$ cat src/rtl/uart_rx_pkg.sv
`default_nettype none
// uart_rx_pkg : shared state encoding, parity modes and config limits for the UART receiver
// Rev 1.0
package uart_rx_pkg;

  typedef enum logic [2:0] {
    ST_IDLE   = 3'd0,
    ST_START  = 3'd1,
    ST_DATA   = 3'd2,
    ST_PARITY = 3'd3,
    ST_STOP   = 3'd4
  } state_t;

  localparam logic [1:0] PAR_NONE     = 2'b00;
  localparam logic [1:0] PAR_EVEN     = 2'b01;
  localparam logic [1:0] PAR_ODD      = 2'b10;
  localparam logic [1:0] PAR_NONE_ALT = 2'b11;

  localparam int MIN_PRESCALE = 8;
  localparam int MIN_DATA_W   = 5;

  function automatic logic parity_enabled(input logic [1:0] mode);
    logic en;
    case (mode)
      PAR_EVEN, PAR_ODD:      en = 1'b1;
      PAR_NONE, PAR_NONE_ALT: en = 1'b0;
      default:                en = 1'b0;
    endcase
    return en;
  endfunction

endpackage
`default_nettype wire

$ cat src/rtl/uart_rx_sampler.sv
`default_nettype none
// uart_rx_sampler : per-bit edge counter with three-point majority-vote sampling
// Rev 1.0
module uart_rx_sampler
  import uart_rx_pkg::*;
#(
  parameter int PRESC_W = 6
) (
  input  logic               clk,
  input  logic               rst,
  input  logic               run,
  input  logic               rx_s,
  input  logic [PRESC_W-1:0] prescale,
  output logic               bit_val,
  output logic               bit_strobe,
  output logic               bit_end
);

  localparam logic [PRESC_W-1:0] P_ONE = PRESC_W'(1);

  logic [PRESC_W-1:0] edge_cnt;
  logic [PRESC_W-1:0] half;
  logic [PRESC_W-1:0] last;
  logic               s0;
  logic               s1;

  assign half = {1'b0, prescale[PRESC_W-1:1]};
  assign last = prescale - P_ONE;

  // Counter is held at 0 while the frame logic is idle, so the start-edge cycle is count 0.
  always_ff @(posedge clk) begin
    if (rst) begin
      edge_cnt <= '0;
      s0       <= 1'b0;
      s1       <= 1'b0;
    end else begin
      if (!run) begin
        edge_cnt <= '0;
      end else if (edge_cnt == last) begin
        edge_cnt <= '0;
      end else begin
        edge_cnt <= edge_cnt + P_ONE;
      end
      if (edge_cnt == half - P_ONE) s0 <= rx_s;
      if (edge_cnt == half)         s1 <= rx_s;
    end
  end

  // Third sample is the live line value in the decision cycle.
  assign bit_val    = (s0 & s1) | (s0 & rx_s) | (s1 & rx_s);
  assign bit_strobe = (edge_cnt == half + P_ONE);
  assign bit_end    = (edge_cnt == last);

endmodule
`default_nettype wire

$ cat src/rtl/uart_rx_ctrl.sv
`default_nettype none
// uart_rx_ctrl : configurable UART receiver - synchroniser, frame FSM, deserialiser, status flags
// Rev 1.0
module uart_rx_ctrl
  import uart_rx_pkg::*;
#(
  parameter int MAX_DATA_W = 8,
  parameter int PRESC_W    = 6
) (
  input  logic                  clk,
  input  logic                  rst,
  input  logic                  rx_in,
  input  logic [PRESC_W-1:0]    prescale,
  input  logic [3:0]            data_len,
  input  logic [1:0]            par_mode,
  input  logic                  stop2,
  output logic [MAX_DATA_W-1:0] rx_data,
  output logic                  data_valid,
  output logic                  frame_done,
  output logic                  par_err,
  output logic                  frm_err,
  output logic                  strt_glitch,
  output logic                  busy
);

  localparam logic [PRESC_W-1:0] P_ONE   = PRESC_W'(1);
  localparam logic [PRESC_W-1:0] P_MIN   = PRESC_W'(MIN_PRESCALE);
  localparam logic [3:0]         LEN_MIN = 4'(MIN_DATA_W);
  localparam logic [3:0]         LEN_MAX = 4'(MAX_DATA_W);

  state_t                state;
  state_t                state_nx;
  logic                  sync_q;
  logic                  rx_s;
  logic [PRESC_W-1:0]    presc_even;
  logic [PRESC_W-1:0]    presc_eff;
  logic [PRESC_W-1:0]    p_lat;
  logic [3:0]            len_eff;
  logic [3:0]            len_lat;
  logic [3:0]            bit_cnt;
  logic [1:0]            par_lat;
  logic                  stop2_lat;
  logic                  second_stop;
  logic                  par_acc;
  logic                  par_bad;
  logic                  stop_bad;
  logic [MAX_DATA_W-1:0] shreg;
  logic                  bit_val;
  logic                  bit_strobe;
  logic                  bit_end;
  logic                  run;
  logic                  start_edge;
  logic                  frame_end;

  always_ff @(posedge clk) begin
    if (rst) begin
      sync_q <= 1'b1;
      rx_s   <= 1'b1;
    end else begin
      sync_q <= rx_in;
      rx_s   <= sync_q;
    end
  end

  assign presc_even = prescale & ~P_ONE;
  assign presc_eff  = (presc_even < P_MIN) ? P_MIN : presc_even;
  assign len_eff    = (data_len < LEN_MIN) ? LEN_MIN :
                      (data_len > LEN_MAX) ? LEN_MAX : data_len;

  assign start_edge = (state == ST_IDLE) && !rx_s;
  assign frame_end  = (state == ST_STOP) && bit_strobe && (!stop2_lat || second_stop);
  assign run        = (state_nx != ST_IDLE);
  assign busy       = (state != ST_IDLE);

  uart_rx_sampler #(
    .PRESC_W (PRESC_W)
  ) u_sampler (
    .clk        (clk),
    .rst        (rst),
    .run        (run),
    .rx_s       (rx_s),
    .prescale   (p_lat),
    .bit_val    (bit_val),
    .bit_strobe (bit_strobe),
    .bit_end    (bit_end)
  );

  always_ff @(posedge clk) begin
    if (rst) state <= ST_IDLE;
    else     state <= state_nx;
  end

  always_comb begin
    state_nx = state;
    case (state)
      ST_IDLE:   if (!rx_s) state_nx = ST_START;
      ST_START: begin
        if (bit_strobe && bit_val) state_nx = ST_IDLE;
        else if (bit_end)          state_nx = ST_DATA;
      end
      ST_DATA: begin
        if (bit_end && (bit_cnt == len_lat))
          state_nx = parity_enabled(par_lat) ? ST_PARITY : ST_STOP;
      end
      ST_PARITY: if (bit_end) state_nx = ST_STOP;
      // The frame ends mid-bit on the last stop decision so the next start edge is not missed.
      ST_STOP:   if (frame_end) state_nx = ST_IDLE;
      default:   state_nx = ST_IDLE;
    endcase
  end

  always_ff @(posedge clk) begin
    if (rst) begin
      p_lat       <= P_MIN;
      len_lat     <= LEN_MIN;
      par_lat     <= PAR_NONE;
      stop2_lat   <= 1'b0;
      bit_cnt     <= '0;
      second_stop <= 1'b0;
      par_acc     <= 1'b0;
      par_bad     <= 1'b0;
      stop_bad    <= 1'b0;
      shreg       <= '0;
      rx_data     <= '0;
      data_valid  <= 1'b0;
      frame_done  <= 1'b0;
      par_err     <= 1'b0;
      frm_err     <= 1'b0;
      strt_glitch <= 1'b0;
    end else begin
      data_valid  <= 1'b0;
      frame_done  <= 1'b0;
      par_err     <= 1'b0;
      frm_err     <= 1'b0;
      strt_glitch <= 1'b0;
      if (start_edge) begin
        p_lat       <= presc_eff;
        len_lat     <= len_eff;
        par_lat     <= par_mode;
        stop2_lat   <= stop2;
        bit_cnt     <= '0;
        second_stop <= 1'b0;
        par_acc     <= 1'b0;
        par_bad     <= 1'b0;
        stop_bad    <= 1'b0;
        shreg       <= '0;
      end
      if ((state == ST_START) && bit_strobe && bit_val) strt_glitch <= 1'b1;
      if ((state == ST_DATA) && bit_strobe) begin
        shreg   <= shreg | (MAX_DATA_W'(bit_val) << bit_cnt);
        par_acc <= par_acc ^ bit_val;
        bit_cnt <= bit_cnt + 4'd1;
      end
      if ((state == ST_PARITY) && bit_strobe &&
          (bit_val != (par_acc ^ (par_lat == PAR_ODD))))
        par_bad <= 1'b1;
      if ((state == ST_STOP) && bit_strobe && !bit_val) stop_bad <= 1'b1;
      if ((state == ST_STOP) && bit_end && stop2_lat) second_stop <= 1'b1;
      if (frame_end) begin
        frame_done <= 1'b1;
        par_err    <= par_bad;
        frm_err    <= stop_bad | ~bit_val;
        if (!par_bad && !stop_bad && bit_val) begin
          data_valid <= 1'b1;
          rx_data    <= shreg;
        end
      end
    end
  end

endmodule
`default_nettype wire

$ cat config.mk
export PLATFORM = asap7
export DESIGN_NAME = uart_rx_ctrl
export DESIGN_NICKNAME = d
export VERILOG_FILES = /design/src/rtl/uart_rx_pkg.sv /design/src/rtl/uart_rx_sampler.sv /design/src/rtl/uart_rx_ctrl.sv
export SDC_FILE = /design/constraint.sdc
export NUM_CORES = 1
export LEC_CHECK = 0
export ABC_AREA = 1
export BUFFER_PORTS_ARGS = -buffer_cell BUFx2_ASAP7_75t_R
export CORE_UTILIZATION = 50
export CORNER = BC
export CTS_CLUSTER_SIZE = 20
export DETAILED_ROUTE_END_ITERATION = 8
export MAX_ROUTING_LAYER = M5
export PLACE_DENSITY = 0.71
export SYNTH_ARGS = -nofsm -noshare
export SYNTH_HDL_FRONTEND = slang
export SYNTH_SLANG_ARGS = --single-unit
$ cat constraint.sdc
# times in ps, capacitances in fF
create_clock -name clk -period 680 [get_ports clk]
set_input_delay 34 -clock clk [delete_from_list [all_inputs] [get_ports clk]]
set_output_delay 34 -clock clk [all_outputs]
set_load 3 [all_outputs]
# Word level (Yosys, flattened, before mapping)
# Index checks and enable logic that the tools add are counted.
[classes] add_sub_neg=5 order_cmp=3 n_eq_ne=13 shift=1 mux=26 bitwise_logic=12 n_reduce_logical=34
[op_table] op="two-way mux 3 bit" n=7
[op_table] op="== test 6 bit" n=3
[op_table] op="two-way mux 4 bit" n=4
[op_table] op="two-way mux 8 bit" n=2
[op_table] op="logical AND 1 bit" n=15
[op_table] op="one-hot mux 3 bit (5 select lines)" n=1
[op_table] op="two-way mux 1 bit" n=10
[op_table] op="bitwise OR 8 bit" n=1
[op_table] op="nonzero test 2 bit" n=4
[op_table] op="<< shifter 1 x 4 -> 8 bit" n=1
[op_table] op="adder 5 x 1 -> 6 bit, second input constant" n=1
[op_table] op="adder 6 x 1 -> 6 bit, second input constant" n=1
[op_table] op="== test 3 x 2 -> 1 bit, second input constant" n=2
[op_table] op="== test 6 x 5 -> 1 bit" n=1
[op_table] op="less-than comparator 6 x 4 -> 1 bit, second input constant" n=1
[op_table] op="two-way mux 6 bit" n=1
[op_table] op="nonzero test 3 bit" n=2
[op_table] op="OR reduction 2 bit" n=3
[op_table] op="subtractor 5 x 1 -> 6 bit, second input constant" n=1
[op_table] op="subtractor 6 x 1 -> 6 bit, second input constant" n=1
[op_table] op="zero test 1 bit" n=5
[op_table] op="adder 4 x 1 -> 4 bit, second input constant" n=1
[op_table] op="== test 2 bit, second input constant" n=2
[op_table] op="== test 4 bit" n=1
[op_table] op="16 further kinds" n=23
[word_totals] ff_bits=55 output_inout_bits=14 word_cells=116

# Longest topological paths before layout
# Gate-level depths: netlist of run 1.
[logic_depth] word_depth=11 mapped_depth=14

# Hierarchy
# Synthesis of run 1 repeated with hierarchy kept, for this count alone.
[unflattened] hier_cells=407 area_unflattened_um2=49.091
[modules_own_cells] module="uart_rx_ctrl" n_inst=1 cells_per_inst=274 area_each_um2=34.336 seq_area_each_um2=13.414
[modules_own_cells] module="uart_rx_sampler" n_inst=1 cells_per_inst=133 area_each_um2=14.755 seq_area_each_um2=2.333

# Least setup slack after synthesis of run 1
# Ideal clock, no wire load.
[synth_timing] kind="flip-flop to flip-flop" start="register p_lat[1]" end="register rx_data[6]" t_arrival_ps=229.5 t_required_ps=665.0 slack_ps=435.4 path_stages_with_launch=13 path_buffers=2 period_less_slack_ps=244.6 cell_sequence="DFFHQNx1 > BUFx12f > NOR2x2 > NAND3x2 > XOR2x1 > AOI21x1 > NAND2x2 > INVx2 > AND3x2 > NAND2x2 > BUFx6f > AOI21x1 > OA21x2"
[synth_between] elab_chain_cells=5
[synth_rtl] element="start: declaration" line="uart_rx_ctrl.sv:37" text="logic [PRESC_W-1:0] p_lat;"
[synth_rtl] element="start signal: assignment" line="uart_rx_ctrl.sv:137" text="p_lat <= presc_eff;"
[synth_rtl] element="adder 5 x 1 -> 6 bit" line="uart_rx_sampler.sv:51" text="assign bit_strobe = (edge_cnt == half + P_ONE);"
[synth_rtl] element="== test 6 bit" line="uart_rx_sampler.sv:51"
[synth_rtl] element="logical AND 1 bit (2 in series)" line="uart_rx_ctrl.sv:71" text="assign frame_end = (state == ST_STOP) && bit_strobe && (!stop2_lat || second_stop);"
[synth_rtl] element="AND reduction 2 bit (no line)"
[synth_rtl] element="end signal: assignment" line="uart_rx_ctrl.sv:165" text="rx_data <= shreg;"
[synth_rtl] element="end: declaration" line="uart_rx_ctrl.sv:17" text="output logic [MAX_DATA_W-1:0] rx_data,"
# Every way passes these cells.
# A chain may end at the register's enable or synchronous reset.

# Worst setup path after layout of run 1
[layout_timing] start="register p_lat[1]" end="register bit_cnt[3]"
[layout_between] elab_chain_cells=4
[layout_rtl] element="adder 5 x 1 -> 6 bit *" line="uart_rx_sampler.sv:51"
[layout_rtl] element="== test 6 bit *" line="uart_rx_sampler.sv:51"
[layout_rtl] element="logical AND 1 bit *" line="uart_rx_ctrl.sv:149" text="if ((state == ST_DATA) && bit_strobe) begin"
[layout_rtl] element="two-way mux 4 bit / nonzero test 2 bit (equally long branches)"
[layout_rtl] element="end signal: assignment" line="uart_rx_ctrl.sv:152" text="bit_cnt <= bit_cnt + 4'd1;"
[layout_rtl] element="end: declaration" line="uart_rx_ctrl.sv:40" text="logic [3:0] bit_cnt;"
# Every way passes the cells marked *; elsewhere a longest branch is shown, timed or not.

==> summary by stage, run 1 <==
Timing
The worst clock skew is 5.33 ps. Derived from the worst setup path, the maximum achievable clock frequency is 3260 MHz. The part of the cycle the worst path needs is roughly 45%. Setup violations remaining at the end of the flow were counted as 0. The number of slew-limit violations in the final report is 0. The total negative slack is 0 ps. The headroom to the max-slew limit is between 60% and 70%. The number of failing hold endpoints at the final stage is 0. The measured slew at the worst slew-check pin is around 130 ps. Setup repair after global routing left no endpoint under its margin.

Setup slack on the critical path of the routed design comes to between 300 and 400 ps. Subtracting the final worst setup slack from the clock period gives slightly above 300 ps.

Route
The number of search-and-repair iterations in the first detailed-routing pass is 6. In this run, the number of DRC markers left after iteration 0 of detailed routing was 28. After detailed routing, the total wire length is roughly 660 um. After detailed routing, the number of remaining DRC violations is 0.

The ratio of routed vias to standard cells is ~6.2. In this run the remaining antenna-violating nets after routing total 0. The routed wire length per instance is between 1 and 1.5 um.

The via count is 2793.

Clock tree
The TritonCTS clock tree is built. After clock tree synthesis, the setup repair step added 0 buffers. The TritonCTS buffer count is 5. The clock network latency to the later pin of the worst-skew pair is around 46 ps. The worst-case clock buffer depth is 2. The count of hold-fix buffers inserted at cts is 1.

The clock tree root driver cell is BUFx2. After clock tree synthesis, the clock-pin slew on the worst setup and hold paths is approximately 41 ps. The CTS sink count is 54. The level count of the clock H-tree is 2. The number of gates resized after CTS was 0.

Logic synthesis
The synthesized netlist net count is 378. For this run, the number of Yosys warnings is 1. The summed instance area of the synthesized netlist is 45.4 um^2.

The synthesis-stage register bit count is 54. Averaged over all synthesized cells, the footprint is roughly 0.13 um^2. Synthesis produced around 360 cells. The number of different library cells in the post-synthesis netlist is 37.

The share of the yosys chip area belonging to registers is between 30% and 40%.

Die
The floorplan die height is 11.5 um. The area of the core is just under 90 um^2. The I/O pin total is 30. The count of standard-cell rows is 34. In this run the horizontal extent of the chip is 11.5 um. The starting utilization of the core area is approximately 52%. The full die area is between 100 and 150 um^2.

Global route
The number of global-route vias before repair is between 2000 and 3000. For this run, the total global-route usage over all layers was measured as about 8.2%. The largest net degree at the start of global routing is 25. The first global-routing pass estimated approximately 1100 um of wire. The total overflow reported by the global router is 0.

Power
The analysis attributes to cell leakage a power of ~31 nW. The power density over the cells is approximately 4400 mW/mm^2. The worst-case vdd ir drop is 1.25 mV. Overall power consumption after layout is estimated at about 0.22 mW.

Placement
Port buffering added 28 buffers. Timing analysis after detailed placement gives a worst setup slack of about 380 ps. The final weighted congestion in routability-driven placement is around 0.59. The post-DP HPWL is 520 um.

Layout
The layout cell share with drive strength beyond 1 is roughly a third. The count of antenna diodes in the layout is 0. After the last flow step, the layout net total stands at roughly 400. Compared with the post-synthesis result, the final layout area differs by 8.00%.

For this run, the share of the core covered by cells in the final layout is a little under three fifths.

Setup path
Data arrives at the worst endpoint at about 340 ps. The kind of capture point of the worst setup path is a flip-flop. The kind of critical path is flip-flop to flip-flop.

Along the worst path, the maximum fanout reaches 14. The worst setup path is launched from a flip-flop. For the worst setup path, the data required time is 715 ps.

Run
The reported max-cap violation count is 0.

Worst hold path
The path class of the tightest hold or removal check is primary input to flip-flop.

Outcome
The flow ran to the end, and the final reports show no timing, DRC or antenna violations.
## report_power, final
part,internal (mW),total (mW),switching (mW)
sequential,0.122,0.126,0.00342
combinational,0.0138,0.0300,0.0161
clock,0.0152,0.0600,0.0448
## registers in the layout (all words and copies together) (netlist names), 2 cells and up
signal	count
rx_data	8
shreg	8
u_sampler.edge_cnt	6
p_lat	5
bit_cnt	4
len_lat	4
state	3
par_lat	2
## cell families (layout without fill, tap and decap cells)
family	Yosys count	in the layout	share of synthesized area [%]
DFF	54	54	34.7
AOI/OAI and AO/OA	85	85	20.1
adders and majority gates	1	1	0.289
and+or+nand+nor	120	120	27.3
xor gates and xnor gates	20	20	7.17
buffers and inverters	82	106	10.5
## area by class of cell
| cell class | count | area (um^2) |
|---|---|---|
| Multi-Input combinational cell | 226 | 24.9 |
| Clock buffer | 5 | 0.365 |
| Inverter | 67 | 3.03 |
| Clock inverter | 3 | 0.744 |
| Sequential cell | 54 | 15.7 |
| Tap cell | 68 | 1.98 |
| Fill cell | 486 | 37.8 |
| Timing Repair Buffer | 31 | 2.26 |
## layer usage
| metal | share of wire [%] | vias to the layer above | GRT usage (%) | wire length [um] |
|---|---|---|---|---|
| M6 | 0 | 0 | - | 0 |
| M2 | 46 | 1515 | 15.1 | 306 |
| M5 | 1.5 | 0 | 1.21 | 10 |
| M7 | 0 | - | - | 0 |
| M1 | - | 1192 | - | - |
| M4 | 3.6 | 14 | 1.58 | 24 |
| M3 | 48 | 72 | 12.8 | 319 |
## cell usage after synthesis
cell type | count | share of area (%)
BUFx12f | 2 | 1.2
AO21x1 | 15 | 2.9
XOR2x1 | 3 | 1.2
NAND2x1 | 22 | 4.2
AO22x1 | 1 | 0.29
DFFHQNx1 | 54 | 35
MAJx2 | 1 | 0.29
AND5x1 | 7 | 1.8
BUFx4f | 1 | 0.26
NAND2x2 | 8 | 2.6
OA211x2 | 8 | 2.1
AND2x2 | 15 | 2.9
INVx4 | 1 | 0.19
XNOR2x2 | 6 | 2.1
AO32x1 | 1 | 0.26
AOI21x1 | 18 | 4.6
AND3x2 | 1 | 0.23
BUFx2 | 6 | 0.96
INVx3 | 1 | 0.16
NOR2x2 | 5 | 1.6
OR4x1 | 3 | 0.68
AND3x1 | 12 | 2.3
AND4x1 | 1 | 0.23
OR3x1 | 1 | 0.19
BUFx3 | 4 | 0.77
INVx1 | 63 | 6.1
OA21x2 | 29 | 6.5
NAND3x1 | 3 | 1.1
INVx2 | 2 | 0.26
AO221x1 | 1 | 0.32
NOR3x1 | 3 | 1.1
OAI21x1 | 12 | 3.1
NOR2x1 | 35 | 6.8
NAND3x2 | 2 | 1.3
BUFx6f | 2 | 0.64
XOR2x2 | 11 | 3.9
OR2x2 | 2 | 0.39
## through the flow
stage	hold slack [ps]	area, um^2	instances
final	2.65	49.0	454
after CTS	0.245	48.8	452
after global placement	30.8	47.7	443
after floorplan	30.4	45.4	362
after global routing	0.776	49.0	454
after detailed placement	30.8	47.7	443
## layout by cell type (no fill, tap or decap), drive strengths merged, types with 2 or more instances in the layout
cell / n
AND5: 7
XNOR2: 6
INV: 68
OR4: 3
OR2: 2
NOR3: 3
OA211: 8
NAND2: 30
OAI21: 12
OA21: 29
AND2: 15
AND3: 13
AO21: 15
XOR2: 14
NOR2: 40
CKINVDC: 2
AOI21: 18
DFFHQN: 54
BUF: 36
NAND3: 5
## worst max-delay path, stage by stage, from the launching register on
cell      delay, ps
DFFHQNx1         81
NOR2x2           36
NAND3x2          22
NOR2x1           12
NAND2x1          12
AOI21x1          13
NAND2x2          17
NOR2x1           34
NOR2x1           29
OA21x2           22
OA21x2           15
## path summary, 6_finish.rpt
check | startpoint | depth (start not counted) | end | slack (ps)
worst max-delay path | p_lat[1] | 10 | bit_cnt[3] | 373
worst min-delay path | prescale[5] | 2 | p_lat[5] | 3
worst max register to register | p_lat[1] | 10 | bit_cnt[3] | 373
worst min register to register | sync_q | 1 | rx_s | 31
(Power assumes the default switching activity.)
==> inputs of run 2 (changes only) <==
- clock period: 680 -> 320 ps (I/O delays scaled with it)
==> run 2 against run 1 <==
Sequential power rose by 110%. Worst setup slack got worse by 340 ps. Global-route usage rose by 0.38 points. Largest power group unchanged. Highest routed layer unchanged.
==> summary by stage, run 2 (same netlist as run 1, synthesis figures left out) <==
Layout
Leaving out fill and tap cells, the most frequent cell in the layout is INVx1. The count of antenna diodes in the layout is 0 (unchanged). The final net count is 420 (+4.7%). The final core area utilization is 57.7% (+1.2 points). The layout cell share with drive strength beyond 1 is 37.0% (+3.1 points).

The post-synthesis to final-layout area growth is 10.3%. The library cells used most frequently in the layout, excluding fill and tap cells, are INVx1 (63), DFFHQNx1 (54), BUFx2 (51), NOR2x1 (35), OA21x2 (29). The largest registers in the layout are rx_data: 8 flops, shreg: 8 flops, u_sampler.edge_cnt: 6 flops.

Global route
The number of global-route vias before repair was 2701 (+3.7%). The wire length of the first global-routing pass is 1170 um (+2.8%). The overall global routing resource usage is 8.62% (+0.38 points).

The largest net degree at the start of global routing is 25 (unchanged). The total overflow reported by the global router is 0 (unchanged).

Clock tree
The level count of the clock H-tree is 2 (unchanged). The worst-case clock buffer depth is 2 (unchanged). The clock input transition at the sequential cells of the worst setup and hold paths is 42 ps (about the same). The clock network latency to the later pin of the worst-skew pair is 47 ps (about the same). The clock tree root driver cell is BUFx2. The CTS sink count is 54 (unchanged).

TritonCTS built the clock tree. The number of gates given a new drive strength after cts is 0 (unchanged). The post-CTS setup buffer count came to 0 (unchanged). The TritonCTS buffer count is 5 (unchanged). The count of hold-fix buffers inserted at cts came to 15 (+14).

Route
The total length of routed wires came to 694 um (+5.0%). The count of nets left with antenna violations after detail routing is 0 (unchanged). The routed wire length per instance is 1.47 um (+0.77%). The remaining design rule violation count is 0 (unchanged).

The number of search-and-repair iterations in the first detailed-routing pass is 3 (-3). The DRC marker count from the first detailed-route iteration is 42 (+50%). The ratio of routed vias to standard cells is 6.03 (-2.0%). The via count is 2851 (+2.1%).

Power
The internal portion of total power is 0.325 mW (+120%). The switching part of the total power came to 30.0% (+0.15 points). The sequential power share is 57.2% (-1.1 points). The power density over the cells is 9290 mW/mm^2 (+110%).

The relative contribution of the clock network to total power is 27.8% (about the same). The worst-case vdd ir drop is 2.38 mV (+91%). The net switching component of the power is 0.139 mW (+120%). The share of total power in combinational logic is 15.0% (+1.1 points). The leakage power summed over all cells is 32.7 nW (+3.7%).

Die
The count of standard-cell rows is 34 (unchanged). The I/O pin total is 30 (unchanged). The area of the core is 86.8 um^2 (unchanged). The starting utilization of the core area is 52.3% (unchanged).

The die span in x is 11.5 um (unchanged). The full die area is 133 um^2 (unchanged). The floorplan die height is 11.5 um (unchanged).

Timing
The measured slew at the worst slew-check pin is 126 ps (+0.387 ps). The part of the cycle the worst path needs is 88.5% (+43 points). Setup repair after global routing left no endpoint under its margin. The worst clock skew is 5.68 ps (+0.350 ps). The number of failing setup endpoints in the final timing report is 0 (unchanged). The top achievable clock speed is 3530 MHz (+8.3%). The headroom to the max-slew limit was 60.6% (-0.12 points). The number of slew-limit violations in the final report is 0 (unchanged). The total negative slack was 0 ps (unchanged). The number of failing hold endpoints at the final stage came to 0 (unchanged). The minimum clock period after layout is 283 ps (-23.6 ps).

Setup path
The worst-path maximum fanout is 7 (-7). The kind of critical path is flip-flop to flip-flop. The data arrival time of the critical path is 322 ps (-20 ps). The data required time at the worst endpoint is 359 ps (-356 ps). The kind of launch point of the worst setup path is a flip-flop.

The worst setup path is captured at a flip-flop.

Placement
The quantity of I/O buffers inserted on ports is 28 (unchanged). The post-DP HPWL is 533 um (+2.6%). The final weighted congestion in routability-driven placement is 0.600 (+1.7%).

Run
The reported max-cap violation count is 0 (unchanged).

Outcome
The run finished with clean final reports.

Worst hold path
In this run the worst hold path is classified as primary input to flip-flop.
==> run 2: layer usage <==
metal  track usage [%]  wire length, um
M2                14.9              297
M3                13.8              349
M4                1.70               33
M5                1.64               13
M6                   -                0
M7                   -                0
==> run 2: cell type report <==
cell class / count / area, um^2
Fill cell: 488 / 36.7
Multi-Input combinational cell: 226 / 24.9
Sequential cell: 54 / 15.7
Timing Repair Buffer: 50 / 3.70
Inverter: 67 / 3.03
Tap cell: 68 / 1.98
Clock buffer: 5 / 0.365
Clock inverter: 3 / 0.350
==> run 2: stage by stage <==
step	power (mW)	worst slack, ps	hold slack, ps	instances	instance area, um^2
after detailed placement	0.340	39.6	30.6	447	48.0
after global placement	0.340	43.7	30.8	447	48.0
after global routing	0.477	25.0	1.47	473	50.0
final	0.465	36.9	4.07	473	50.0
after CTS	0.465	36.7	0.566	470	49.8
after floorplan	0.335	75.4	20.6	362	45.4
==> run 2: worst max-delay path: stages (launching register included) <==
cell and delay (ps):
DFFHQNx1 66, BUFx3 29, NAND3x2 17, NOR2x2 17, NAND2x1 16, AOI21x1 15, NOR2x2 13, NOR2x2 17
INVx4 9, AO21x1 15, NOR2x1 11, NAND2x2 12, OAI21x1 21, NOR2x1 12
==> run 2: final timing paths <==
kind	end	slack, ps	depth (start not counted)	startpoint
max reg2reg	u_sampler.edge_cnt[0]	37	13	p_lat[1]
max	u_sampler.edge_cnt[0]	37	13	p_lat[1]
min	sync_q	4	4	rx_in
min reg2reg	rx_s	30	1	sync_q
==> run 2: power by group through the flow <==
stage | Clock, mW | Combinational (mW) | Sequential [mW]
after floorplan | 0 | 0.0628 | 0.272
after global routing | 0.137 | 0.0726 | 0.267
after CTS | 0.130 | 0.0689 | 0.266
after detailed placement | 0 | 0.0648 | 0.275
after global placement | 0 | 0.0644 | 0.275
final | 0.129 | 0.0696 | 0.266
==> inputs of run 3 (changes only) <==
==> constraint.sdc (replaced) <==
# times in ps, capacitances in fF
create_clock -name clk -period 320 [get_ports clk]
set_input_delay 48 -clock clk [delete_from_list [all_inputs] [get_ports clk]]
set_output_delay 48 -clock clk [all_outputs]
set_load 3 [all_outputs]
==> run 3 against run 2 <==
Sequential cell count unchanged. Hold slack improved by 9.1 ps. Cell count fell by 3.6%. Non-clock buffer count decreased by 17. Critical path type unchanged. Die area unchanged. Maximum frequency barely moved.
==> summary by stage, run 3 (same netlist as run 1, synthesis figures left out) <==
Outcome
The flow ran to the end, and the final reports show no timing, DRC or antenna violations.

Route
The total length of routed wires is 676 um (-2.6%). The routed wire length per instance was 1.48 um (+1.0%). The via count is 2784 (-2.4%). The DRC marker count from the first detailed-route iteration is 35 (-17%). The number of search-and-repair iterations in the first detailed-routing pass came to 3 (unchanged). The count of nets left with antenna violations after detail routing is 0 (unchanged).

The ratio of routed vias to standard cells is 6.11 (+1.3%). The remaining design rule violation count is 0 (unchanged).

Setup path
The worst register-to-register path begins at p_lat[1]. The worst-path maximum fanout is 7 (unchanged). The kind of launch point of the worst setup path is a flip-flop. The endpoint of the worst setup timing path is u_sampler.edge_cnt[0]. The start point of the critical path is p_lat[1]. The worst reg2reg path endpoint is u_sampler.edge_cnt[0]. Traced cell by cell, the critical path runs through BUFx3, NAND3x2, NOR2x2, NAND2x1, AOI21x1, NOR2x2, NOR3x1, AOI21x1, NOR3x1, NAND2x1, OAI21x1, NOR2x1. The largest stage delay on the critical path is 66 ps (about the same). The kind of critical path is flip-flop to flip-flop. The number of cell instances on the worst register-to-register path is 12 (-1). The data arrival time of the critical path was 322 ps (about the same). The slowest library cell on the worst path is DFFHQNx1. The worst setup path is captured at a flip-flop. The data required time at the worst endpoint is 358 ps (about the same). The internal reg-to-reg setup slack was 37 ps (about the same).

Die
The full die area is 133 um^2 (unchanged). The area of the core came to 86.8 um^2 (unchanged). The count of standard-cell rows is 34 (unchanged).

The I/O pin total is 30 (unchanged). The die span in x came to 11.5 um (unchanged). The starting utilization of the core area is 52.3% (unchanged).

The floorplan die height came to 11.5 um (unchanged).

Layout
In the layout the commonest cells are INVx1 (63), DFFHQNx1 (54), NOR2x1 (35), BUFx2 (33), OA21x2 (29). Leaving out fill and tap cells, the most frequent cell in the layout is INVx1. The largest registers in the layout are rx_data: 8 flops, shreg: 8 flops, u_sampler.edge_cnt: 6 flops.

The layout cell share with drive strength beyond 1 is 34.3% (-2.8 points). From synthesis to final layout, the design area changed by 8.49%. The final net count is 403 (-4.0%). The count of antenna diodes in the layout came to 0 (unchanged). The final core area utilization came to 56.7% (-0.96 points).

Power
The worst-case vdd ir drop is 3.08 mV (+29%). The power density over the cells is 9330 mW/mm^2 (+0.40%). The leakage power summed over all cells is 31.9 nW (-2.4%). The overall power is 0.459 mW (-1.3%).

Clock tree
The TritonCTS buffer count is 5 (unchanged). The level count of the clock H-tree is 2 (unchanged). The post-CTS setup buffer count is 0 (unchanged). The number of gates given a new drive strength after cts is 0 (unchanged). The clock network latency to the later pin of the worst-skew pair came to 46 ps (about the same).

The TritonCTS clock tree is built. The worst-case clock buffer depth came to 2 (unchanged). The count of hold-fix buffers inserted at cts is 0 (-15).

The clock input transition at the sequential cells of the worst setup and hold paths is 41 ps (about the same). The CTS sink count came to 54 (unchanged). The clock tree root driver cell is BUFx2.

Timing
The top achievable clock speed is 3530 MHz (about the same). The measured slew at the worst slew-check pin is 121 ps (-4.98 ps). The total negative slack is 0 ps (unchanged).

The number of slew-limit violations in the final report is 0 (unchanged). The headroom to the max-slew limit is 62.2% (+1.6 points). Setup repair after global routing left no endpoint under its margin. The minimum clock period after layout is 283 ps (+0.144 ps).

The worst clock skew is 5.21 ps (-0.475 ps). The number of failing hold endpoints at the final stage is 0 (unchanged). The part of the cycle the worst path needs was 88.5% (about the same).

The number of failing setup endpoints in the final timing report is 0 (unchanged).

Placement
The final weighted congestion in routability-driven placement was 0.599 (-0.22%). The post-DP HPWL is 540 um (+1.3%). The quantity of I/O buffers inserted on ports is 28 (unchanged).

Worst hold path
The path category of the worst min-delay check is primary input to flip-flop.

Global route
The largest net degree at the start of global routing came to 25 (unchanged). The number of global-route vias before repair is 2649 (-1.9%). The overall global routing resource usage is 8.60% (-0.023 points). The total overflow reported by the global router was 0 (unchanged). The wire length of the first global-routing pass is 1180 um (+0.17%).

Run
The reported max-cap violation count is 0 (unchanged).
run 3: worst max-delay path: cells and delay by family, from the launching register on:
family,cells,cell delay [ps]
simple gates,8,121
flops,1,66
compound gates,3,55
buf+inv,1,29
run 3: layout make-up:
| cell class | instances | area, um^2 |
|---|---|---|
| Timing Repair Buffer | 33 | 2.48 |
| Tap cell | 68 | 1.98 |
| Clock inverter | 3 | 0.744 |
| Fill cell | 455 | 37.5 |
| Clock buffer | 5 | 0.365 |
| Sequential cell | 54 | 15.7 |
| Inverter | 67 | 3.03 |
| Multi-Input combinational cell | 226 | 24.9 |
run 3: power by group:
group          switching [mW]  internal (mW)  leakage, nW
clock                  0.0956         0.0322        0.487
sequential            0.00647          0.259         8.73
combinational          0.0354         0.0297         22.7
total                   0.138          0.321         31.9
run 3: layer usage:
metal	up-vias	GRT usage [%]	routed length [um]
M1	1197	-	-
M2	1489	15.2	290
M3	85	13.5	338
M4	13	1.88	36
M5	0	1.39	10
M6	0	-	0
M7	-	-	0
run 3: worst min-delay path by stage:
| stage | slack [ps] | start | cells past startpoint | end |
|---|---|---|---|---|
| after floorplan | 30 | sync_q | 1 | rx_s |
| after global placement | 31 | sync_q | 1 | rx_s |
| after detailed placement | 31 | sync_q | 1 | rx_s |
| after CTS | 12 | rx_in | 2 | sync_q |
| after global routing | 11 | rx_in | 2 | sync_q |
| final | 13 | rx_in | 2 | sync_q |
run 3: metrics by stage:
stage          cells  cell area (um^2)  worst slack [ps]  hold slack (ps)
2_1_floorplan    362              45.4              75.4             30.4
3_3_place_gp     448              48.1              42.7             30.9
3_5_place_dp     448              48.1              40.0             31.1
4_1_cts          456              49.2              36.6             11.8
5_1_grt          456              49.2              23.0             10.8
6_report         456              49.2              36.7             13.1
